This design was run with modified .lib files in place of the original ASAP7 PDK's. Gate delays, capacitances and power were changed (see the excerpt below), so these are not the results of the original ASAP7. The PDK's .lef, .gds and wire RC files are unchanged.

File: config.mk
export PLATFORM = asap7
export DESIGN_NAME = mem_arbiter_flat
export DESIGN_NICKNAME = d
export VERILOG_FILES = /design/src/rtl/mem_arbiter_if.sv /design/src/rtl/mem_arbiter.sv /design/src/flat_wrapper.sv
export SDC_FILE = /design/constraint.sdc
export NUM_CORES = 1
export LEC_CHECK = 0
export ABC_AREA = 1
export BC_NLDM_LIB_FILES = /design/modified/asap7sc7p5t_AO_RVT_FF_nldm_211120.lib /design/modified/asap7sc7p5t_INVBUF_RVT_FF_nldm_220122.lib /design/modified/asap7sc7p5t_OA_RVT_FF_nldm_211120.lib /design/modified/asap7sc7p5t_SIMPLE_RVT_FF_nldm_211120.lib /design/modified/asap7sc7p5t_SEQ_RVT_FF_nldm_220123.lib
export BUFFER_PORTS_ARGS = -buffer_cell BUFx2_ASAP7_75t_R
export CAP_MARGIN = 0
export CORE_UTILIZATION = 40
export CORNER = BC
export CTS_CLUSTER_DIAMETER = 40
export CTS_CLUSTER_SIZE = 30
export DETAILED_ROUTE_END_ITERATION = 10
export GPL_ROUTABILITY_DRIVEN = 0
export GPL_TIMING_DRIVEN = 0
export PLACE_DENSITY = 0.71
export SYNTH_ARGS = -nofsm -noshare
export SYNTH_HDL_FRONTEND = slang
export SYNTH_SLANG_ARGS = --single-unit
File: constraint.sdc
# times in ps, capacitances in fF
create_clock -name CLK -period 155 [get_ports CLK]
set_clock_uncertainty 10 [all_clocks]
set_input_delay 23.25 -clock CLK [delete_from_list [all_inputs] [get_ports CLK]]
set_output_delay 23.25 -clock CLK [all_outputs]
set_load 1 [all_outputs]
File: src/rtl/mem_arbiter_if.sv
// Request-side and RAM-side signals of the memory arbiter, bundled as one bus.
// The slave view belongs to the arbiter; the master view belongs to the datapath/RAM environment.
interface mem_arbiter_if;
  logic        iREN;
  logic [31:0] iaddr;
  logic        dREN;
  logic        dWEN;
  logic [31:0] daddr;
  logic [31:0] dstore;
  logic        ihit;
  logic [31:0] iload;
  logic        dhit;
  logic [31:0] dload;
  logic        ramREN;
  logic        ramWEN;
  logic [31:0] ramaddr;
  logic [31:0] ramstore;
  logic [31:0] ramload;
  logic [1:0]  ramstate;
  logic        memerr;

  modport slave (
    input  iREN, iaddr, dREN, dWEN, daddr, dstore, ramload, ramstate,
    output ihit, iload, dhit, dload, ramREN, ramWEN, ramaddr, ramstore, memerr
  );

  modport master (
    output iREN, iaddr, dREN, dWEN, daddr, dstore, ramload, ramstate,
    input  ihit, iload, dhit, dload, ramREN, ramWEN, ramaddr, ramstore, memerr
  );
endinterface

File: src/rtl/mem_arbiter.sv
// Serializes instruction fetches and data loads/stores onto a single-port RAM.
// Data wins arbitration unless instruction fetch has waited IFAIR_MAX data grants.
module mem_arbiter #(
  parameter int IFAIR_MAX = 4,
  parameter int TIMEOUT   = 64
) (
  input  logic         CLK,
  input  logic         nRST,
  mem_arbiter_if.slave bus
);
  typedef enum logic [1:0] {
    IDLE = 2'd0,
    DACC = 2'd1,
    IACC = 2'd2
  } state_t;

  localparam logic [1:0] RAM_ACCESS = 2'd2;
  localparam logic [1:0] RAM_ERROR  = 2'd3;
  localparam logic [3:0] FAIR_LIM   = 4'(IFAIR_MAX);
  localparam logic [7:0] TO_LAST    = 8'(TIMEOUT - 1);

  state_t      state_reg, state_next;
  logic [3:0]  faircnt_reg, faircnt_next;
  logic [7:0]  tocnt_reg, tocnt_next;
  logic [31:0] addr_reg, addr_next;
  logic [31:0] data_reg, data_next;
  logic        wr_reg, wr_next;
  logic        memerr_reg, memerr_next;

  logic        busy;
  logic        done;
  logic        abort;
  logic        dreq;

  always_ff @(posedge CLK or negedge nRST) begin
    if (!nRST) begin
      state_reg   <= IDLE;
      faircnt_reg <= '0;
      tocnt_reg   <= '0;
      addr_reg    <= '0;
      data_reg    <= '0;
      wr_reg      <= 1'b0;
      memerr_reg  <= 1'b0;
    end else begin
      state_reg   <= state_next;
      faircnt_reg <= faircnt_next;
      tocnt_reg   <= tocnt_next;
      addr_reg    <= addr_next;
      data_reg    <= data_next;
      wr_reg      <= wr_next;
      memerr_reg  <= memerr_next;
    end
  end

  always_comb begin
    state_next   = state_reg;
    faircnt_next = faircnt_reg;
    tocnt_next   = tocnt_reg;
    addr_next    = addr_reg;
    data_next    = data_reg;
    wr_next      = wr_reg;
    memerr_next  = memerr_reg;

    busy  = (state_reg != IDLE);
    dreq  = bus.dREN | bus.dWEN;
    done  = busy && (bus.ramstate == RAM_ACCESS);
    // A completing access takes precedence over a timeout landing on the same cycle.
    abort = busy && !done && ((bus.ramstate == RAM_ERROR) || (tocnt_reg == TO_LAST));

    case (state_reg)
      IDLE: begin
        if (dreq && (!bus.iREN || (faircnt_reg < FAIR_LIM))) begin
          state_next = DACC;
          addr_next  = bus.daddr;
          data_next  = bus.dstore;
          wr_next    = bus.dWEN;
          tocnt_next = '0;
          if (bus.iREN) begin
            faircnt_next = (faircnt_reg == 4'hF) ? faircnt_reg : faircnt_reg + 4'd1;
          end else begin
            faircnt_next = '0;
          end
        end else if (bus.iREN) begin
          state_next   = IACC;
          addr_next    = bus.iaddr;
          data_next    = '0;
          wr_next      = 1'b0;
          tocnt_next   = '0;
          faircnt_next = '0;
        end
      end
      default: begin
        if (done || abort) begin
          state_next = IDLE;
        end else begin
          tocnt_next = tocnt_reg + 8'd1;
        end
        if (abort) begin
          memerr_next = 1'b1;
        end
      end
    endcase
  end

  // RAM side is driven purely from registered state, never from live requests.
  assign bus.ramREN   = busy && !wr_reg;
  assign bus.ramWEN   = busy && wr_reg;
  assign bus.ramaddr  = busy ? addr_reg : '0;
  assign bus.ramstore = busy ? data_reg : '0;

  assign bus.dhit   = done && (state_reg == DACC);
  assign bus.ihit   = done && (state_reg == IACC);
  assign bus.dload  = (bus.dhit && !wr_reg) ? bus.ramload : '0;
  assign bus.iload  = bus.ihit ? bus.ramload : '0;
  assign bus.memerr = memerr_reg;
endmodule

File: src/flat_wrapper.sv
// flat-port wrapper written by rule: the top's interface ports become plain ports
module mem_arbiter_flat 
#(
  parameter int IFAIR_MAX = 4,
  parameter int TIMEOUT   = 64
)
  (CLK, nRST, bus_iREN, bus_iaddr, bus_dREN, bus_dWEN, bus_daddr, bus_dstore, bus_ramload, bus_ramstate, bus_ihit, bus_iload, bus_dhit, bus_dload, bus_ramREN, bus_ramWEN, bus_ramaddr, bus_ramstore, bus_memerr);
  mem_arbiter_if bus_i ();
  input  logic CLK;
  input  logic nRST;
  input wire logic [$bits(bus_i.iREN)-1:0] bus_iREN;
  input wire logic [$bits(bus_i.iaddr)-1:0] bus_iaddr;
  input wire logic [$bits(bus_i.dREN)-1:0] bus_dREN;
  input wire logic [$bits(bus_i.dWEN)-1:0] bus_dWEN;
  input wire logic [$bits(bus_i.daddr)-1:0] bus_daddr;
  input wire logic [$bits(bus_i.dstore)-1:0] bus_dstore;
  input wire logic [$bits(bus_i.ramload)-1:0] bus_ramload;
  input wire logic [$bits(bus_i.ramstate)-1:0] bus_ramstate;
  output wire logic [$bits(bus_i.ihit)-1:0] bus_ihit;
  output wire logic [$bits(bus_i.iload)-1:0] bus_iload;
  output wire logic [$bits(bus_i.dhit)-1:0] bus_dhit;
  output wire logic [$bits(bus_i.dload)-1:0] bus_dload;
  output wire logic [$bits(bus_i.ramREN)-1:0] bus_ramREN;
  output wire logic [$bits(bus_i.ramWEN)-1:0] bus_ramWEN;
  output wire logic [$bits(bus_i.ramaddr)-1:0] bus_ramaddr;
  output wire logic [$bits(bus_i.ramstore)-1:0] bus_ramstore;
  output wire logic [$bits(bus_i.memerr)-1:0] bus_memerr;
  assign bus_i.iREN = bus_iREN;
  assign bus_i.iaddr = bus_iaddr;
  assign bus_i.dREN = bus_dREN;
  assign bus_i.dWEN = bus_dWEN;
  assign bus_i.daddr = bus_daddr;
  assign bus_i.dstore = bus_dstore;
  assign bus_i.ramload = bus_ramload;
  assign bus_i.ramstate = bus_ramstate;
  assign bus_ihit = bus_i.ihit;
  assign bus_iload = bus_i.iload;
  assign bus_dhit = bus_i.dhit;
  assign bus_dload = bus_i.dload;
  assign bus_ramREN = bus_i.ramREN;
  assign bus_ramWEN = bus_i.ramWEN;
  assign bus_ramaddr = bus_i.ramaddr;
  assign bus_ramstore = bus_i.ramstore;
  assign bus_memerr = bus_i.memerr;
  mem_arbiter #(.IFAIR_MAX(IFAIR_MAX), .TIMEOUT(TIMEOUT)) u_core (.CLK(CLK), .nRST(nRST), .bus(bus_i));
endmodule
File: asap7_excerpts/config.mk
# From asap7/config.mk (excerpt)
# A value set with ?= is a default, which the design's own settings replace.
export DONT_USE_CELLS          = *x1p*_ASAP7* *xp*_ASAP7*
export DONT_USE_CELLS          += SDF* ICG*
export IO_PLACER_H             ?= M4
export IO_PLACER_V             ?= M5
export PLACE_DENSITY ?= 0.60
export MIN_ROUTING_LAYER       ?= M2
export MIN_CLK_ROUTING_LAYER   ?= M4
export MAX_ROUTING_LAYER       ?= M7
File: asap7_excerpts/tech.lef
# From asap7/lef/asap7_tech_1x_201209.lef (excerpt)
LAYER M1
  TYPE ROUTING ;
  DIRECTION VERTICAL ;
  PITCH 0.036 ;
  WIDTH 0.018 ;
END M1
LAYER M2
  TYPE ROUTING ;
  DIRECTION HORIZONTAL ;
  WIDTH 0.018 ;
  PITCH 0.045 0.036 ;
END M2
LAYER M3
  TYPE ROUTING ;
  DIRECTION VERTICAL ;
  PITCH 0.036 ;
  WIDTH 0.018 ;
END M3
LAYER M4
  TYPE ROUTING ;
  DIRECTION HORIZONTAL ;
  PITCH 0.048 ;
  WIDTH 0.024 ;
END M4
LAYER M5
  TYPE ROUTING ;
  DIRECTION VERTICAL ;
  PITCH 0.048 ;
  WIDTH 0.024 ;
END M5
LAYER M6
  TYPE ROUTING ;
  DIRECTION HORIZONTAL ;
  PITCH 0.064 ;
  WIDTH 0.032 ;
END M6
LAYER M7
  TYPE ROUTING ;
  DIRECTION VERTICAL ;
  PITCH 0.064 ;
  WIDTH 0.032 ;
  TYPE ROUTING ;
  DIRECTION VERTICAL ;
END M7
# From asap7/lef/asap7sc7p5t_28_R_1x_220121a.lef (excerpt)
SITE asap7sc7p5t
  CLASS CORE ;
  SIZE 0.054 BY 0.270 ;
END asap7sc7p5t
File: asap7_excerpts/setRC.tcl
# From asap7/setRC.tcl (excerpt)
# Resistance in kohm and capacitance in fF, per um of wire. Final timing uses extracted values instead.
set_layer_rc -layer M2 -resistance 4.62311E-02 -capacitance 1.84542E-01
set_layer_rc -layer M3 -resistance 3.63251E-02 -capacitance 1.53955E-01
set_layer_rc -layer M4 -resistance 2.03083E-02 -capacitance 1.89434E-01
set_layer_rc -layer M5 -resistance 1.93005E-02 -capacitance 1.71593E-01
set_layer_rc -layer M6 -resistance 1.18619E-02 -capacitance 1.76146E-01
set_layer_rc -layer M7 -resistance 1.25311E-02 -capacitance 1.47030E-01
set_wire_rc -signal -resistance 3.23151E-02 -capacitance 1.73323E-01
set_wire_rc -clock -resistance 5.13971E-02 -capacitance 1.44549E-01
File: asap7_excerpts/modified/cells.lib
/* modified .lib: these are not the original PDK's values */
/* An excerpt, not the whole library; the values are the modified ones that the flow read. Cells:
   for some kinds of gate, the type with the most total area after synthesis of the first run. Some
   cells of the worst setup path after synthesis of the first run are included. Some of that path's
   arcs have their delay table, with only the index points near the path's slews and loads. The
   other tables are samples, cut to their first index points. All files have the units and
   conditions of the first. Other cells, attributes and tables are omitted. */
/* /design/modified/asap7sc7p5t_AO_RVT_FF_nldm_211120.lib (modified) */
library (asap7sc7p5t_AO_RVT_FF_nldm_211120) {
  delay_model : table_lookup;
  capacitive_load_unit (1,ff);
  leakage_power_unit : "1pW";
  time_unit : "1ps";
  voltage_unit : "1V";
  input_threshold_pct_fall : 50;
  input_threshold_pct_rise : 50;
  nom_voltage : 0.77;
  output_threshold_pct_fall : 50;
  output_threshold_pct_rise : 50;
  slew_lower_threshold_pct_fall : 10;
  slew_lower_threshold_pct_rise : 10;
  slew_upper_threshold_pct_fall : 90;
  slew_upper_threshold_pct_rise : 90;
  lu_table_template (delay_template_7x7_x1) {
    variable_1 : input_net_transition;
    variable_2 : total_output_net_capacitance;
  }
  cell (AOI22x1_ASAP7_75t_R) {
    area : 0.1458;
    leakage_power () {
      value : 261.357;
    }
    pin (Y) {
      direction : output;
      function : "(!A1 * !B1) + (!A1 * !B2) + (!A2 * !B1) + (!A2 * !B2)";
      max_capacitance : 46.08;
      timing () {
        related_pin : "A1";
        timing_sense : negative_unate;
        timing_type : combinational;
        cell_rise (delay_template_7x7_x1) {
          index_1 ("5, 10");
          index_2 ("0.72, 1.44, 2.88");
          values ( \
            "5.71917, 6.93344, 9.27987", \
            "6.69779, 7.90618, 10.2901" \
          );
        }
      }
    }
    pin (A1) {
      direction : input;
      capacitance : 1.03106;
    }
    pin (A2) {
      direction : input;
      capacitance : 1.14807;
    }
    pin (B1) {
      direction : input;
      capacitance : 0.948743;
    }
    pin (B2) {
      direction : input;
      capacitance : 1.07376;
    }
  }
}
/* /design/modified/asap7sc7p5t_INVBUF_RVT_FF_nldm_220122.lib (modified) */
library (asap7sc7p5t_INVBUF_RVT_FF_nldm_211120) {
  lu_table_template (delay_template_7x7_x1) {
    variable_1 : input_net_transition;
    variable_2 : total_output_net_capacitance;
  }
  cell (BUFx2_ASAP7_75t_R) {
    area : 0.0729;
    leakage_power () {
      value : 166.999;
    }
    pin (Y) {
      direction : output;
      function : "A";
      max_capacitance : 92.16;
      timing () {
        related_pin : "A";
        timing_sense : positive_unate;
        timing_type : combinational;
        cell_rise (delay_template_7x7_x1) {
          index_1 ("10, 20, 40");
          index_2 ("5.76, 11.52");
          values ( \
            "13.0949, 17.9828", \
            "14.8008, 19.6881", \
            "17.1931, 22.127" \
          );
        }
      }
    }
    pin (A) {
      direction : input;
      capacitance : 0.444322;
    }
  }
  cell (INVx1_ASAP7_75t_R) {
    area : 0.04374;
    leakage_power () {
      value : 33.2685;
    }
    pin (Y) {
      direction : output;
      function : "!A";
      max_capacitance : 46.08;
      timing () {
        related_pin : "A";
        timing_sense : negative_unate;
        timing_type : combinational;
        cell_rise (delay_template_7x7_x1) {
          index_1 ("20, 40");
          index_2 ("0.72, 1.44, 2.88");
          values ( \
            "8.33889, 11.0924, 15.4313", \
            "11.1193, 14.7708, 20.5831" \
          );
        }
      }
    }
    pin (A) {
      direction : input;
      capacitance : 0.711065;
    }
  }
}
/* /design/modified/asap7sc7p5t_OA_RVT_FF_nldm_211120.lib (modified) */
library (asap7sc7p5t_OA_RVT_FF_nldm_211120) {
  lu_table_template (delay_template_7x7_x1) {
    variable_1 : input_net_transition;
    variable_2 : total_output_net_capacitance;
  }
  power_lut_template (power_template_7x7_x1) {
    variable_1 : input_transition_time;
    variable_2 : total_output_net_capacitance;
  }
  cell (OAI22x1_ASAP7_75t_R) {
    area : 0.1458;
    leakage_power () {
      value : 156.101;
    }
    pin (Y) {
      direction : output;
      function : "(!A1 * !A2) + (!B1 * !B2)";
      max_capacitance : 46.08;
      timing () {
        related_pin : "A1";
        timing_sense : negative_unate;
        timing_type : combinational;
        cell_rise (delay_template_7x7_x1) {
          index_1 ("5, 10, 20");
          index_2 ("0.72, 1.44, 2.88");
          values ( \
            "4.00393, 5.0738, 7.13686", \
            "4.59522, 5.66195, 7.7503", \
            "5.4607, 6.72165, 8.97718" \
          );
        }
      }
      internal_power () {
        related_pin : "B2";
        when : "(!A1 * A2 * !B1)";
        rise_power (power_template_7x7_x1) {
          index_1 ("5, 10, 20");
          index_2 ("0.72, 1.44, 2.88");
          values ( \
            "0.725892, 0.727819, 0.732444", \
            "0.713454, 0.714048, 0.722173", \
            "0.711209, 0.712652, 0.709422" \
          );
        }
      }
    }
    pin (A1) {
      direction : input;
      capacitance : 1.19764;
    }
    pin (A2) {
      direction : input;
      capacitance : 1.33519;
    }
    pin (B1) {
      direction : input;
      capacitance : 1.10439;
    }
    pin (B2) {
      direction : input;
      capacitance : 1.24926;
    }
  }
}
/* /design/modified/asap7sc7p5t_SIMPLE_RVT_FF_nldm_211120.lib (modified) */
library (asap7sc7p5t_SIMPLE_RVT_FF_nldm_250407) {
  lu_table_template (delay_template_7x7) {
    variable_1 : input_net_transition;
    variable_2 : total_output_net_capacitance;
  }
  power_lut_template (power_template_7x7) {
    variable_1 : input_transition_time;
    variable_2 : total_output_net_capacitance;
  }
  cell (AND2x2_ASAP7_75t_R) {
    area : 0.08748;
    cell_leakage_power : 129.773;
    leakage_power () {
      value : 129.773;
    }
    pin (Y) {
      direction : output;
      function : "(A * B)";
      max_capacitance : 92.16;
    }
    pin (A) {
      direction : input;
      capacitance : 0.548561;
    }
    pin (B) {
      direction : input;
      capacitance : 0.559701;
    }
  }
  cell (AND3x1_ASAP7_75t_R) {
    area : 0.08748;
    pin (Y) {
      direction : output;
      function : "(A * B * C)";
      max_capacitance : 46.08;
      timing () {
        related_pin : "A";
        timing_sense : positive_unate;
        timing_type : combinational;
        cell_rise (delay_template_7x7) {
          index_1 ("10, 20, 40");
          index_2 ("0.72, 1.44");
          values ( \
            "16.2739, 18.7099", \
            "18.6558, 21.1046", \
            "21.8642, 24.3375" \
          );
        }
      }
    }
    pin (A) {
      direction : input;
      capacitance : 0.633722;
    }
    pin (B) {
      direction : input;
      capacitance : 0.594074;
    }
    pin (C) {
      direction : input;
      capacitance : 0.626054;
    }
  }
  cell (NAND2x1_ASAP7_75t_R) {
    area : 0.08748;
    cell_leakage_power : 116.106;
    leakage_power () {
      value : 116.106;
    }
    pin (Y) {
      direction : output;
      function : "(!A) + (!B)";
      max_capacitance : 46.08;
      timing () {
        related_pin : "B";
        timing_sense : negative_unate;
        timing_type : combinational;
        cell_fall (delay_template_7x7) {
          index_1 ("10, 20, 40");
          index_2 ("0.72, 1.44, 2.88");
          values ( \
            "3.29374, 4.26483, 5.86519", \
            "3.98903, 5.2781, 7.32661", \
            "4.77734, 6.50729, 9.21697" \
          );
        }
      }
    }
    pin (A) {
      direction : input;
      capacitance : 0.798445;
    }
    pin (B) {
      direction : input;
      capacitance : 0.799607;
    }
  }
  cell (NOR2x1_ASAP7_75t_R) {
    area : 0.08748;
    cell_leakage_power : 61.4697;
    leakage_power () {
      value : 61.4697;
    }
    pin (Y) {
      direction : output;
      function : "(!A * !B)";
      max_capacitance : 46.08;
      timing () {
        related_pin : "B";
        timing_sense : negative_unate;
        timing_type : combinational;
        cell_rise (delay_template_7x7) {
          index_1 ("5, 10");
          index_2 ("2.88, 5.76");
          values ( \
            "9.49328, 15.5104", \
            "10.729, 16.7687" \
          );
        }
      }
      internal_power () {
        related_pin : "B";
        rise_power (power_template_7x7) {
          index_1 ("5, 10");
          index_2 ("0.72, 1.44, 2.88");
          values ( \
            "0.565294, 0.578358, 0.588865", \
            "0.550769, 0.561603, 0.57588" \
          );
        }
      }
    }
    pin (A) {
      direction : input;
      capacitance : 1.05676;
    }
    pin (B) {
      direction : input;
      capacitance : 1.07106;
    }
  }
  cell (OR2x2_ASAP7_75t_R) {
    area : 0.08748;
    cell_leakage_power : 206.122;
    leakage_power () {
      value : 206.122;
    }
    pin (Y) {
      direction : output;
      function : "(A) + (B)";
      max_capacitance : 92.16;
      timing () {
        related_pin : "A";
        timing_sense : positive_unate;
        timing_type : combinational;
        cell_rise (delay_template_7x7) {
          index_1 ("5, 10");
          index_2 ("1.44, 2.88, 5.76");
          values ( \
            "13.141, 15.3079, 19.1278", \
            "14.5768, 16.7381, 20.5651" \
          );
        }
      }
    }
    pin (A) {
      direction : input;
      capacitance : 0.465036;
    }
    pin (B) {
      direction : input;
      capacitance : 0.463354;
    }
  }
  cell (TIEHIx1_ASAP7_75t_R) {
    area : 0.04374;
    cell_leakage_power : 1.47889;
    leakage_power () {
      value : 1.47889;
    }
    pin (H) {
      direction : output;
      function : "1";
    }
  }
  cell (XOR2x2_ASAP7_75t_R) {
    area : 0.16038;
    cell_leakage_power : 190.841;
    leakage_power () {
      value : 190.841;
    }
    pin (Y) {
      direction : output;
      function : "(A * !B) + (!A * B)";
      max_capacitance : 92.16;
      timing () {
        related_pin : "A";
        timing_sense : non_unate;
        timing_type : combinational;
        cell_rise (delay_template_7x7) {
          index_1 ("5, 10, 20");
          index_2 ("1.44, 2.88");
          values ( \
            "15.4908, 17.2245", \
            "16.4748, 18.2112", \
            "18.1861, 19.924" \
          );
        }
      }
    }
    pin (A) {
      direction : input;
      capacitance : 0.826536;
    }
    pin (B) {
      direction : input;
      capacitance : 0.897844;
    }
  }
}
/* /design/modified/asap7sc7p5t_SEQ_RVT_FF_nldm_220123.lib (modified) */
library (asap7sc7p5t_SEQ_RVT_FF_nldm_220123) {
  lu_table_template (delay_template_7x7) {
    variable_1 : input_net_transition;
    variable_2 : total_output_net_capacitance;
  }
  power_lut_template (passive_power_template_7x1) {
    variable_1 : input_transition_time;
  }
  cell (DFFASRHQNx1_ASAP7_75t_R) {
    area : 0.37908;
    leakage_power () {
      value : 333.674;
    }
    pin (QN) {
      direction : output;
      function : "IQN";
      max_capacitance : 46.08;
      timing () {
        related_pin : "CLK";
        timing_sense : non_unate;
        timing_type : rising_edge;
        cell_fall (delay_template_7x7) {
          index_1 ("5, 10, 20");
          index_2 ("2.88, 5.76");
          values ( \
            "32.2621, 38.909", \
            "33.3232, 39.9682", \
            "35.2584, 41.9037" \
          );
        }
      }
    }
    pin (CLK) {
      direction : input;
      capacitance : 0.49812;
      internal_power () {
        when : "(!D * !RESETN * !SETN * !QN)";
        rise_power (passive_power_template_7x1) {
          index_1 ("5, 10");
          values ( \
            "0.4683, 0.461524" \
          );
        }
      }
    }
    pin (D) {
      direction : input;
      capacitance : 0.617195;
    }
    pin (RESETN) {
      direction : input;
      capacitance : 0.79488;
    }
    pin (SETN) {
      direction : input;
      capacitance : 1.15282;
    }
    ff (IQN,IQNN) {
      clear : "!SETN";
      clocked_on : "CLK";
      next_state : "!D";
      preset : "!RESETN";
    }
  }
}
Results with the modified .lib:
=== Yosys cells after proc, flatten, opt, wreduce, memory -nomap -nowiden ===
Cells that the tools add are included.

* Flip-flop bits (word level): 80
* Input port bits: 135
* Output and inout port bits: 133
* Word-level logic and storage cells: 67

* Add/subtract/negate cells: 2
* Magnitude comparators: 1
* Eq/ne operators: 9
* Muxes and demuxes: 22
* Bitwise gates (word level): 2
* Reductions and logical operators: 24

{| class="wikitable"
|+ Operators with widths
! cell !! number
|-
| 32-bit 2-to-1 mux || 8
|-
| 8-bit 2-to-1 mux || 4
|-
| 4-bit 2-to-1 mux || 4
|-
| 1-bit logical AND || 9
|-
| 8-bit by 1-bit adder with 8-bit output, second input constant || 1
|-
| 8-bit by 6-bit equality test with 1-bit output, second input constant || 1
|-
| 2-bit 2-to-1 mux || 4
|-
| 2-bit AND reduction || 4
|-
| 2-bit equality test, second input constant || 3
|-
| 2-bit nonzero test || 3
|-
| 4-bit by 1-bit adder with 4-bit output, second input constant || 1
|-
| 4-bit equality test, second input constant || 1
|-
| 4-bit by 3-bit < comparator with 1-bit output, second input constant || 1
|-
| 1-bit logical NOT || 3
|-
| 1-bit logical OR || 3
|-
| 3-bit by 2-bit inequality test with 1-bit output, second input constant || 1
|-
| 3-bit inequality test, second input constant || 1
|-
| 3-bit AND reduction || 1
|-
| 2-bit by 1-bit equality test with 1-bit output, second input constant || 1
|-
| 2-bit logical NOT || 1
|-
| 1-bit 2-to-1 mux || 2
|-
| 2-bit inequality test, second input constant || 1
|-
| 1-bit NOT || 1
|-
| 1-bit bitwise OR || 1
|}

=== Longest topological paths before layout ===
Gate-level depths: netlist of the first run.

* Word-level depth: 8
* Depth in mapped cells: 9
* Mapped depth without buffers: 8

=== Least setup slack after synthesis of the first run ===
No wires, ideal clock.

* Path type: register to output
* Start point: register u_core.state_reg[0]
* End point: output bus_dload[10]
* Arrival: 93.6 ps
* Setup slack: 28.1 ps
* Cell stages (with the launch flop): 6
* Path through: DFFASRHQNx1 INVx1 NAND2x1 NOR2x1 BUFx2 AND3x1

* Word-level cells in the longest chain between the ends: 5
* Elaborated cells between the ends (all ways): 6
* Those cells by class: 1 x eq/ne; 1 x mux; 4 x reduce/logical

{| class="wikitable"
|+ Ends and longest elaborated chain
! item !! RTL line !! text
|-
| from (decl) || mem_arbiter.sv:22 || <nowiki>state_t state_reg, state_next;</nowiki>
|-
| from (signal assigned) || mem_arbiter.sv:45 || <nowiki>state_reg <= state_next;</nowiki>
|-
| 2-bit nonzero test || mem_arbiter.sv:64 || <nowiki>busy = (state_reg != IDLE);</nowiki>
|-
| 1-bit logical AND || mem_arbiter.sv:66 || <nowiki>done = busy && (bus.ramstate == RAM_ACCESS);</nowiki>
|-
| 1-bit logical AND (*) || mem_arbiter.sv:111 || <nowiki>assign bus.dhit = done && (state_reg == DACC);</nowiki>
|-
| 1-bit logical AND (*) || mem_arbiter.sv:113 || <nowiki>assign bus.dload = (bus.dhit && !wr_reg) ? bus.ramload : '0;</nowiki>
|-
| 32-bit 2-to-1 mux (*) || mem_arbiter.sv:113 ||
|-
| to (decl) || flat_wrapper.sv:22 || <nowiki>output wire logic [$bits(bus_i.dload)-1:0] bus_dload;</nowiki>
|}

Mark *: on every way between the ends. The rest lies on a longest branch, timed or not.

=== Worst setup path in the final report of the first run ===
* Start point: register u_core.state_reg[0]
* End point: output bus_ramstore[3]

* Word-level cells in the longest chain between the ends: 2

{| class="wikitable"
|+ Ends and longest elaborated chain
! item !! RTL line !! text
|-
| 2-bit nonzero test || mem_arbiter.sv:64 ||
|-
| 32-bit 2-to-1 mux || mem_arbiter.sv:109 || <nowiki>assign bus.ramstore = busy ? data_reg : '0;</nowiki>
|-
| to (decl) || flat_wrapper.sv:26 || <nowiki>output wire logic [$bits(bus_i.ramstore)-1:0] bus_ramstore;</nowiki>
|}

Every way passes these cells.

=== Use of the excerpt's cells after synthesis of the first run ===
{| class="wikitable"
|+ Instances and area
! cell !! number !! area of all instances (um2)
|-
| DFFASRHQNx1 || 79 || 29.947
|-
| NOR2x1 || 76 || 6.648
|-
| OAI22x1 || 38 || 5.540
|-
| NAND2x1 || 59 || 5.161
|-
| AOI22x1 || 32 || 4.666
|-
| AND2x2 || 33 || 2.887
|-
| AND3x1 || 32 || 2.799
|-
| INVx1 || 48 || 2.100
|-
| BUFx2 || 21 || 1.531
|-
| XOR2x2 || 3 || 0.481
|-
| OR2x2 || 1 || 0.087
|-
| TIEHIx1 || 1 || 0.044
|-
| other types (12) || 79 || 8.879
|-
| total || 502 || 70.771
|}

=== Slew, load and delay along the worst setup path after synthesis of the first run ===
No wires, ideal clock.

* Path type: register to output
* Clock arrival at the launching flip-flop: 0.0 ps

{| class="wikitable"
|+ Arc by arc
! cell !! timing arc !! edges !! input slew (ps) !! output load (fF) !! cell delay (ps)
|-
| DFFASRHQNx1 || CLK -> QN || rise -> fall || 0.0 || 3.44 || 32.5
|-
| INVx1 || A -> Y || fall -> rise || 20.4 || 2.11 || 13.2
|-
| NAND2x1 || B -> Y || rise -> fall || 16.7 || 1.07 || 4.3
|-
| NOR2x1 || B -> Y || fall -> rise || 5.5 || 3.32 || 10.5
|-
| BUFx2 || A -> Y || rise -> rise || 18.2 || 6.33 || 15.0
|-
| AND3x1 || A -> Y || rise -> rise || 13.7 || 1.00 || 18.1
|}

* Arrival: 93.6 ps
* Required time: 121.8 ps
* Setup slack: 28.1 ps

Results with the modified .lib:
==> flow_metrics.py, run 1 <==
metrics = {
    "run_status": {
        "status": "complete, no violations",
    },
    "drt": {
        "ant_nets": 0,
        "route.m4.wl_um": 303,
        "m2_length_um": 734,
        "num_vias": 7020,
        "wl_m3_um": 1040,
        "wl_um": 2190,
        "drc_errors": 0,
        "viasPerCell": 6.04,
        "firstDrtPassIters": 4,
        "wire_per_inst_um": 1.88,
        "drtIter0Drc": 183,
    },
    "power_and_ir_drop": {
        "netSwitchingFraction_pct": 37.6,
        "p_seq_share_pct": 34.7,
        "p_per_area_nw_per_um2": 51300,
        "p_clk_share_pct": 8.4,
        "total_power_mw": 5.91,
        "ir_worst_vdd_mv": 15.5,
        "power.internal_mw": 3.68,
        "switchingPower_mw": 2.22,
        "combPwrFrac_pct": 56.9,
        "leakage_nw": 103,
    },
    "placement": {
        "io_buffer_count": 267,
        "place_ws_ps": 13.4,
        "place_area_um2": 96.4,
        "dp_hpwl_um": 1540,
    },
    "flow_run": {
        "max_cap_viol_count": 0,
    },
    "clock_tree": {
        "cts.clk_slew.worst_paths_ps": 11,
        "clockBufferDepth": 2,
        "cts.htree.levels": 3,
        "tritoncts.num_buffers": 9,
        "root_buffer": "BUFx4",
        "cts_tree": "built",
        "clock_sinks": 79,
        "clock_latency_ps": 29,
    },
    "synth": {
        "yosysWarnings": 1,
        "ys_types": 24,
        "synth_cells": 502,
        "ys_ff_latch": 79,
        "syn_avg_cell_area_um2": 0.141,
        "yosysTopAreaCellShare_pct": 42.3,
        "ys_seq_area_share_pct": 42.3,
        "syn_area_um2": 70.8,
        "synth_top_area_cell": "DFFASRHQNx1",
        "yosys-top-cells-area": "DFFASRHQNx1, NOR2x1, OAI22x1",
    },
    "sta": {
        "fmax_ghz": 6.64,
        "fin_crit_ps": 151,
        "worstMarginPinSlew_ps": 204,
        "maxSlewViolCount": 0,
        "fin_crit_sh_pct": 97.2,
        "setup_slack_ps": 4.34,
        "hold_viol": 0,
        "grt_setup_unrepaired": "true",
        "setup_viol": 0,
        "maxSlewHeadroom_pct": 36.4,
    },
    "critical_path": {
        "crit_start": "u_core.state_reg[0]",
        "r2r_start": "u_core.state_reg[0]",
        "crit_end": "bus_ramstore[3]",
        "reg2reg_slack_ps": 6,
        "cp-start-kind": "flip-flop",
        "r2r_end": "u_core.addr_reg[15]",
        "path_max_fanout": 10,
        "crit_type": "reg2out",
        "cp.arrival_ps": 117,
        "crit_required_ps": 122,
        "worstRegToRegCells": 10,
        "end_kind": "output pin",
    },
    "layout": {
        "nFillCells": 828,
        "area_growth_pct": 62.7,
        "final_cell_area_um2": 115,
        "fin_nets": 1199,
        "antennaDiodeCount": 0,
        "drive_gt1_share_pct": 54.5,
    },
    "grt": {
        "grt_pass1_vias": 7198,
        "grt_overflow": 0,
        "grt_max_degree": 80,
        "grt_pass1_wl_um": 3420,
        "track_usage_pct": 11.4,
    },
    "floorplan": {
        "fp.dieArea_um2": 234,
        "fp.dieW_um": 15.3,
        "initial_core_util_pct": 41.3,
        "die_y_um": 15.3,
        "ios": 268,
        "design.core.area_um2": 171,
        "row_count": 48,
    },
    "hold_path": {
        "hold_path.class": "in2reg",
    },
}
critical path, cell delays in order (launching register included):
cell	delay, ps
DFFASRHQNx1	31
BUFx3	10
NAND2x2	5
INVx4	6
BUFx6f	8
BUFx6f	9
NOR2x1	7
BUFx2	9
layout make-up:
| type | count | area (um^2) | area share (%) |
|---|---|---|---|
| Clock buffer | 12 | 1.53 | 1.33 |
| Multi-Input combinational cell | 332 | 35.5 | 30.8 |
| Tap cell | 96 | 2.80 | 2.43 |
| Timing Repair Buffer | 474 | 35.2 | 30.6 |
| Tie cell | 79 | 3.46 | 3.00 |
| Clock inverter | 2 | 0.146 | 0.127 |
| Sequential cell | 79 | 29.9 | 26.0 |
| Inverter | 51 | 2.33 | 2.03 |
| Buffer | 38 | 4.21 | 3.66 |
worst min-delay path by stage:
stage | startpoint | end | cells after the start
final | bus_iaddr[27] | u_core.addr_reg[27] | 4
after detailed placement | u_core.data_reg[14] | u_core.data_reg[14] | 1
after global routing | bus_iaddr[27] | u_core.addr_reg[27] | 4
after floorplan | nRST | u_core.addr_reg[0] | 0
after CTS | bus_iaddr[27] | u_core.addr_reg[27] | 4
after global placement | u_core.data_reg[27] | u_core.data_reg[27] | 1
stage by stage:
stage / utilization [%] / setup TNS, ps / std cells / hold slack [ps]
global route: 67.2 / -13.2 / 1163 / 0.0455
CTS: 66.1 / 0 / 1156 / -0.294
floorplan: - / 0 / 580 / 1.59
detailed placement: 56.3 / 0 / 943 / 15.4
global placement: 56.3 / 0 / 943 / 15.4
finish: 67.2 / 0 / 1163 / 0.509
routing by layer:
metal	share of wire (%)	GRT usage, %	vias to the layer above
M7	0	0	-
M6	0	0	0
M5	5.2	4.13	0
M4	14	4.74	126
M3	47	23.3	540
M2	34	23.5	3667
M1	-	-	2687
logic make-up (layout without fill, tap and decap cells):
logic type,count (synthesis),in the layout,synth area share [%]
and+or+nand+nor,210,210,26.8
DFF,79,79,42.3
xor gates and xnor gates,4,4,0.906
AOI/OAI and AO/OA,118,118,22.1
other,1,79,0.0618
buffers and inverters,90,577,7.77
cell usage after synthesis:
cell / instances
NAND2x1: 59
NAND3x1: 5
INVx2: 1
BUFx4f: 3
NAND2x2: 3
INVx1: 48
OAI21x1: 7
TIEHIx1: 1
BUFx2: 21
AND2x2: 33
AOI21x1: 33
NOR2x1: 76
OR2x2: 1
AOI22x1: 32
AO21x1: 2
NOR3x1: 1
OAI22x1: 38
XNOR2x2: 1
XOR2x2: 3
BUFx3: 15
INVx3: 2
OA21x2: 6
AND3x1: 32
DFFASRHQNx1: 79
power groups by stage:
stage,logic [mW],registers [mW],clock network [mW]
finish,3.36,2.05,0.497
global route,3.50,2.07,0.522
CTS,3.22,2.04,0.499
detailed placement,2.76,2.06,0
global placement,2.74,2.06,0
floorplan,2.03,2.03,0
layout by cell type, fill, tap and decap left out:
master	n
AND2x2	33
AND3x1	32
AO21x1	2
AOI21x1	33
AOI22x1	32
BUFx12f	4
BUFx16f	1
BUFx2	447
BUFx3	52
BUFx4	9
BUFx4f	3
BUFx6f	8
DFFASRHQNx1	79
INVx1	47
INVx2	3
INVx3	1
INVx4	2
NAND2x1	59
NAND2x2	3
NAND3x1	5
NOR2x1	72
NOR2x2	4
NOR3x1	1
OA21x2	6
OAI21x1	7
OAI22x1	38
OR2x2	1
TIEHIx1	79
XNOR2x2	1
XOR2x2	3
timing repair:
item                                    4_1_cts  5_1_grt
endpoints found under the setup margin      123       95
endpoints found under the hold margin        67        0
hold buffers                                193        0
pin swaps                                     2        0
resized for setup                            18       43
setup buffers                                 7        7
Note: power is estimated with default switching activity, not from simulation.
==> run 2: changes to the inputs <==
SETUP_SLACK_MARGIN = 40.0   (was default)
Results with the modified .lib:
==> run 2 against run 1 <==
Routed wire length grew 17%. Via count rose by 7.9%. Final cell count is 4.0% higher. Critical path depth is 1 lower. Highest routed layer unchanged. Largest power group unchanged. Sequential cell count did not move.
==> flow_metrics.py, run 2 (synthesized netlist as in run 1, its figures left out) <==
metrics = {
    "sta": {
        "fin_crit_sh_pct": 99.5,
        "hold_viol": 0,
        "setup_viol": 0,
        "worstMarginPinSlew_ps": 204,
        "fmax_ghz": 6.48,
        "maxSlewViolCount": 0,
        "grt_setup_unrepaired": "true",
        "maxSlewHeadroom_pct": 36.4,
        "fin_crit_ps": 154,
    },
    "clock_tree": {
        "clock_sinks": 79,
        "cts.clk_slew.worst_paths_ps": 12,
        "root_buffer": "BUFx4",
        "cts_tree": "built",
        "tritoncts.num_buffers": 9,
        "clock_latency_ps": 28,
        "cts.htree.levels": 3,
        "clockBufferDepth": 2,
    },
    "floorplan": {
        "die_y_um": 15.3,
        "row_count": 48,
        "fp.dieW_um": 15.3,
        "fp.dieArea_um2": 234,
        "design.core.area_um2": 171,
        "ios": 268,
        "initial_core_util_pct": 41.3,
    },
    "critical_path": {
        "cp-start-kind": "flip-flop",
        "path_max_fanout": 5,
        "crit_required_ps": 122,
        "r2r_start": "u_core.state_reg[0]",
        "reg2reg_slack_ps": 4,
        "crit_type": "reg2out",
        "cp.arrival_ps": 121,
        "r2r_end": "u_core.tocnt_reg[1]",
        "worstRegToRegCells": 14,
        "crit_end": "bus_dload[18]",
        "end_kind": "output pin",
        "crit_start": "u_core.state_reg[0]",
    },
    "layout": {
        "fin_nets": 1243,
        "antennaDiodeCount": 0,
        "final_cell_area_um2": 134,
        "mostFrequentLayoutCells": "BUFx2, BUFx3, DFFASRHQNx1, TIEHIx1, NOR2x2",
        "area_growth_pct": 89.6,
        "drive_gt1_share_pct": 62.4,
        "nFillCells": 667,
        "final_common_cell": "BUFx2",
        "postLayoutCoreUtil_pct": 78.3,
    },
    "power_and_ir_drop": {
        "ir_worst_vdd_mv": 18.9,
        "p_seq_share_pct": 28.7,
        "p_per_area_nw_per_um2": 56000,
        "total_power_mw": 7.52,
        "power.internal_mw": 4.73,
        "p_clk_share_pct": 6.6,
        "combPwrFrac_pct": 64.7,
        "netSwitchingFraction_pct": 37.0,
        "leakage_nw": 142,
        "switchingPower_mw": 2.78,
    },
    "drt": {
        "m2_length_um": 781,
        "route.m4.wl_um": 332,
        "wire_per_inst_um": 2.12,
        "num_vias": 7572,
        "drc_errors": 0,
        "wl_m3_um": 1330,
        "viasPerCell": 6.26,
        "drtIter0Drc": 118,
        "wl_um": 2570,
        "ant_nets": 0,
        "firstDrtPassIters": 4,
    },
    "hold_path": {
        "min_path_cells": 5,
        "hold_path.class": "in2reg",
    },
    "run_status": {
        "status": "complete, no violations",
    },
    "grt": {
        "grt_pass1_wl_um": 3860,
        "grt_overflow": 0,
        "track_usage_pct": 13.1,
        "grt_max_degree": 80,
        "grt_pass1_vias": 7559,
    },
    "placement": {
        "io_buffer_count": 267,
        "dp_hpwl_um": 1600,
        "place_area_um2": 97.7,
    },
    "flow_run": {
        "max_cap_viol_count": 0,
    },
}
[run 2: changes by cell type in the layout (fill, tap and decap cells not counted), sizes merged]
cell  previous run  this run
BUF            524       567
INV             53        56
[run 2: how the worst min path moves through the flow]
stage,start,endpoint,slack (ps)
after floorplan,nRST,u_core.addr_reg[0],2
after global placement,u_core.data_reg[25],u_core.data_reg[25],15
after detailed placement,u_core.data_reg[6],u_core.data_reg[6],15
after CTS,bus_ramstate[1],u_core.state_reg[1],0.3
after global routing,bus_dREN,u_core.data_reg[26],3
final,bus_ramstate[1],u_core.tocnt_reg[0],3
[run 2: cell type report]
cell class | instances | area (um^2) | share of cell area (%)
plain buffers | 39 | 6.75 | 5.03
well taps | 96 | 2.80 | 2.09
tie cells | 79 | 3.46 | 2.57
inverters | 51 | 2.41 | 1.79
repair buffers | 517 | 46.0 | 34.3
multi-input cells | 332 | 41.2 | 30.7
flip-flops and latches | 79 | 29.9 | 22.3
clock buffers | 11 | 1.33 | 0.989
clock inverters | 5 | 0.350 | 0.261
[run 2: layer usage]
| metal | part of all wire (%) | vias up | global-route usage, % |
|---|---|---|---|
| M2 | 30 | 4032 | 25.3 |
| M5 | 4.8 | 0 | 4.27 |
| M4 | 13 | 127 | 4.82 |
| M6 | 0 | 0 | 0 |
| M1 | - | 2776 | - |
| M7 | 0 | - | 0 |
| M3 | 52 | 637 | 28.9 |
[run 2: per-stage QoR]
| stage | hold slack [ps] | cells | setup slack (ps) | TNS [ps] |
|---|---|---|---|---|
| after floorplan | 1.59 | 580 | 32.5 | 0 |
| after global placement | 15.4 | 943 | 20.9 | 0 |
| after detailed placement | 15.4 | 943 | 18.5 | 0 |
| after CTS | 0.303 | 1197 | 0.648 | 0 |
| after global routing | 2.62 | 1209 | -5.28 | -254 |
| final | 3.29 | 1209 | 0.782 | 0 |
[run 2: power by group through the flow]
stage               clock (mW)  combinational, mW  sequential (mW)
finish                   0.493               4.86             2.16
global route             0.517               5.00             2.17
CTS                      0.489               4.53             2.13
detailed placement           0               2.82             2.07
global placement             0               2.80             2.06
floorplan                    0               2.08             2.03
[run 2: what timing repair did]
action / 4_1_cts / 5_1_grt
setup buffers: 27 / 10
resized for setup: 294 / 68
pin swaps: 37 / 33
hold buffers: 194 / 0
cloned: 17 / 2
setup endpoints to repair: 206 / 210
hold endpoints to repair: 66 / 0
[run 2: critical path: stages (launching register included)]
cell	delay (ps)
DFFASRHQNx1	31
INVx2	11
NAND2x1	5
NOR2x2	9
BUFx3	11
AND3x1	16
BUFx2	9
==> run 3: changes to the inputs <==
ABC_AREA = 0   (was 1)
MAX_ROUTING_LAYER = M5   (was default)
Results with the modified .lib:
==> run 3 against run 2 <==
The run now ends with negative setup slack unresolved. Routed wire length down 5.7%. Fmax is 10% lower. Synthesized area decreased by 1.0%. First-iteration DRC count increased by 50%. Non-clock buffer count shrank 72. Worst setup slack got worse by 18 ps. Critical path type unchanged. Critical endpoint is now bus_dload[21].
==> flow_metrics.py, run 3 <==
metrics = {
    "sta": {
        "hold-worst-slack_ps": 2.31,
        "fin_crit_ps": 172,
        "grt_setup_unrepaired": "true",
        "setup_slack_ps": -17.2,
        "maxSlewViolCount": 0,
        "worstMarginPinSlew_ps": 189,
        "fmax_ghz": 5.81,
        "hold_viol": 0,
        "setup_viol": 130,
        "maxSlewHeadroom_pct": 40.9,
        "fin_setup_tns_ps": -1056,
        "fin_crit_sh_pct": 111,
    },
    "synth": {
        "yosysWarnings": 1,
        "yosys-top-cells-area": "DFFASRHQNx1, NOR2x1, AO22x1",
        "synth_cells": 525,
        "yosysMostFrequentCell": "DFFASRHQNx1",
        "syn_avg_cell_area_um2": 0.133,
        "ys_types": 26,
        "ys_seq_area_share_pct": 42.8,
        "ys_ff_latch": 79,
        "ys_async_sr_fraction_pct": 100,
        "synth_top_area_cell": "DFFASRHQNx1",
        "synth-main-ff-cell": "DFFASRHQNx1",
        "syn_area_um2": 70.0,
        "yosysTopAreaCellShare_pct": 42.8,
        "yosys-top-cells-count": "DFFASRHQNx1, NOR2x1, BUFx2, INVx1, AO21x1",
    },
    "drt": {
        "viasPerCell": 6.36,
        "ant_nets": 0,
        "num_vias": 7308,
        "firstDrtPassIters": 3,
        "m2_length_um": 824,
        "wl_um": 2420,
        "route.m4.wl_um": 317,
        "drtIter0Drc": 177,
        "drc_errors": 0,
        "wire_per_inst_um": 2.11,
        "wl_m3_um": 1180,
    },
    "clock_tree": {
        "clock_sinks": 79,
        "cts.clk_slew.worst_paths_ps": 12,
        "cts.htree.levels": 3,
        "tritoncts.num_buffers": 9,
        "clock_latency_ps": 29,
        "clockBufferDepth": 2,
        "cts_tree": "built",
        "root_buffer": "BUFx4",
    },
    "floorplan": {
        "initial_core_util_pct": 41.0,
        "fp.dieW_um": 15.2,
        "die_y_um": 15.2,
        "ios": 268,
        "design.core.area_um2": 171,
        "fp.dieArea_um2": 232,
        "row_count": 48,
    },
    "layout": {
        "drive_gt1_share_pct": 69.6,
        "final_common_cell": "BUFx2",
        "antennaDiodeCount": 0,
        "postLayoutCoreUtil_pct": 75.2,
        "nFillCells": 742,
        "multi_input_area_um2": 41.8,
        "fin_nets": 1184,
        "regArea_um2": 29.9,
        "area_growth_pct": 83.2,
        "mostFrequentLayoutCells": "BUFx2, BUFx3, DFFASRHQNx1, TIEHIx1, BUFx6f",
    },
    "grt": {
        "grt_max_degree": 80,
        "grt_pass1_vias": 7255,
        "grt_pass1_wl_um": 3700,
        "grt_overflow": 0,
        "track_usage_pct": 16.3,
    },
    "placement": {
        "place_ws_ps": 6.74,
        "io_buffer_count": 266,
        "dp_hpwl_um": 1600,
    },
    "critical_path": {
        "path_max_fanout": 7,
        "cpPeakStageDelay_ps": 31,
        "path_cells": "INVx1 -> AND4x2 -> BUFx6f -> BUFx12f -> AND3x1 -> BUFx3",
        "crit_required_ps": 122,
        "crit_type": "reg2out",
        "cp.arrival_ps": 139,
        "cp_slowest_cell": "DFFASRHQNx1",
        "r2r_start": "u_core.state_reg[1]",
        "cp-start-kind": "flip-flop",
        "end_kind": "output pin",
        "crit_start": "u_core.state_reg[0]",
    },
    "hold_path": {
        "worstHoldStart": "bus_ramstate[0]",
        "hold_path.class": "in2reg",
    },
    "power_and_ir_drop": {
        "leakage_nw": 142,
        "p_per_area_nw_per_um2": 52200,
        "ir_worst_vdd_mv": 15.2,
    },
    "run_status": {
        "violations": "negative setup slack",
        "status": "finished, violations left",
    },
    "flow_run": {
        "max_cap_viol_count": 0,
    },
}
==> run 3: per-layer routing <==
metal  vias to the layer above  global-route usage, %  part of all wire, %
M1                        2739                      -                    -
M7                           -                      -                    0
M5                           0                   3.57                  3.9
M6                           0                      -                    0
M4                          99                   5.48                   13
M3                         570                   25.6                   49
M2                        3900                   26.4                   34
==> run 3: timing repair <==
action	4_1_cts	5_1_grt
resized for setup	340	64
hold endpoints to repair	67	0
endpoints found under the setup margin	201	211
gates cloned	16	4
hold buffers	97	0
setup buffers	39	13
pin swaps	20	24
==> run 3: final timing paths <==
path / endpoint / slack (ps) / cells past startpoint
setup / recovery: bus_dload[21] / -17 / 6
hold / removal: u_core.bus.memerr / 2 / 4
setup reg to reg: u_core.data_reg[28] / 12 / 9
hold reg to reg: u_core.bus.memerr / 14 / 1
max in group asynchronous: u_core.tocnt_reg[7] / 77 / 1
min in group asynchronous: u_core.addr_reg[8] / 11 / 1
==> run 3: through the flow <==
| stage | instances | total power [mW] | instance area [um^2] |
|---|---|---|---|
| final | 1149 | 6.71 | 128 |
| after global routing | 1149 | 6.88 | 128 |
| after CTS | 1132 | 6.35 | 125 |
| after detailed placement | 965 | 4.56 | 98.4 |
| after global placement | 965 | 4.54 | 98.4 |
| after floorplan | 603 | 3.83 | 76.3 |
==> run 3: area by class of cell <==
| class | count | share of cell area (%) |
|---|---|---|
| repair buffers | 434 | 31.1 |
| clock inverters | 4 | 0.284 |
| flip-flops and latches | 79 | 23.3 |
| plain buffers | 50 | 5.28 |
| well taps | 96 | 2.18 |
| multi-input cells | 348 | 32.6 |
| tie cells | 79 | 2.69 |
| inverters | 48 | 1.64 |
| clock buffers | 11 | 0.897 |
==> run 3: power by group <==
part           internal, mW  switching, mW  leakage [nW]
Clock                 0.180          0.282          1.97
Sequential             1.76          0.401          16.0
Combinational          2.50           1.58           124
Total                  4.44           2.27           142
==> run 3: cells by family (layout without fill, tap and decap cells) <==
group,after synthesis,in the layout,share of synthesized area [%]
flops,79,79,42.8
simple gates,194,194,24.6
buf+inv,98,547,8.33
other cells,1,79,0.0624
compound gates,153,154,24.3
==> run 3: worst max-delay path, delay by kind of cell (launching register included) <==
family                 cells  cell delay (ps)
buffers and inverters      4               36
AND/OR/NAND/NOR            2               40
flip-flops                 1               31
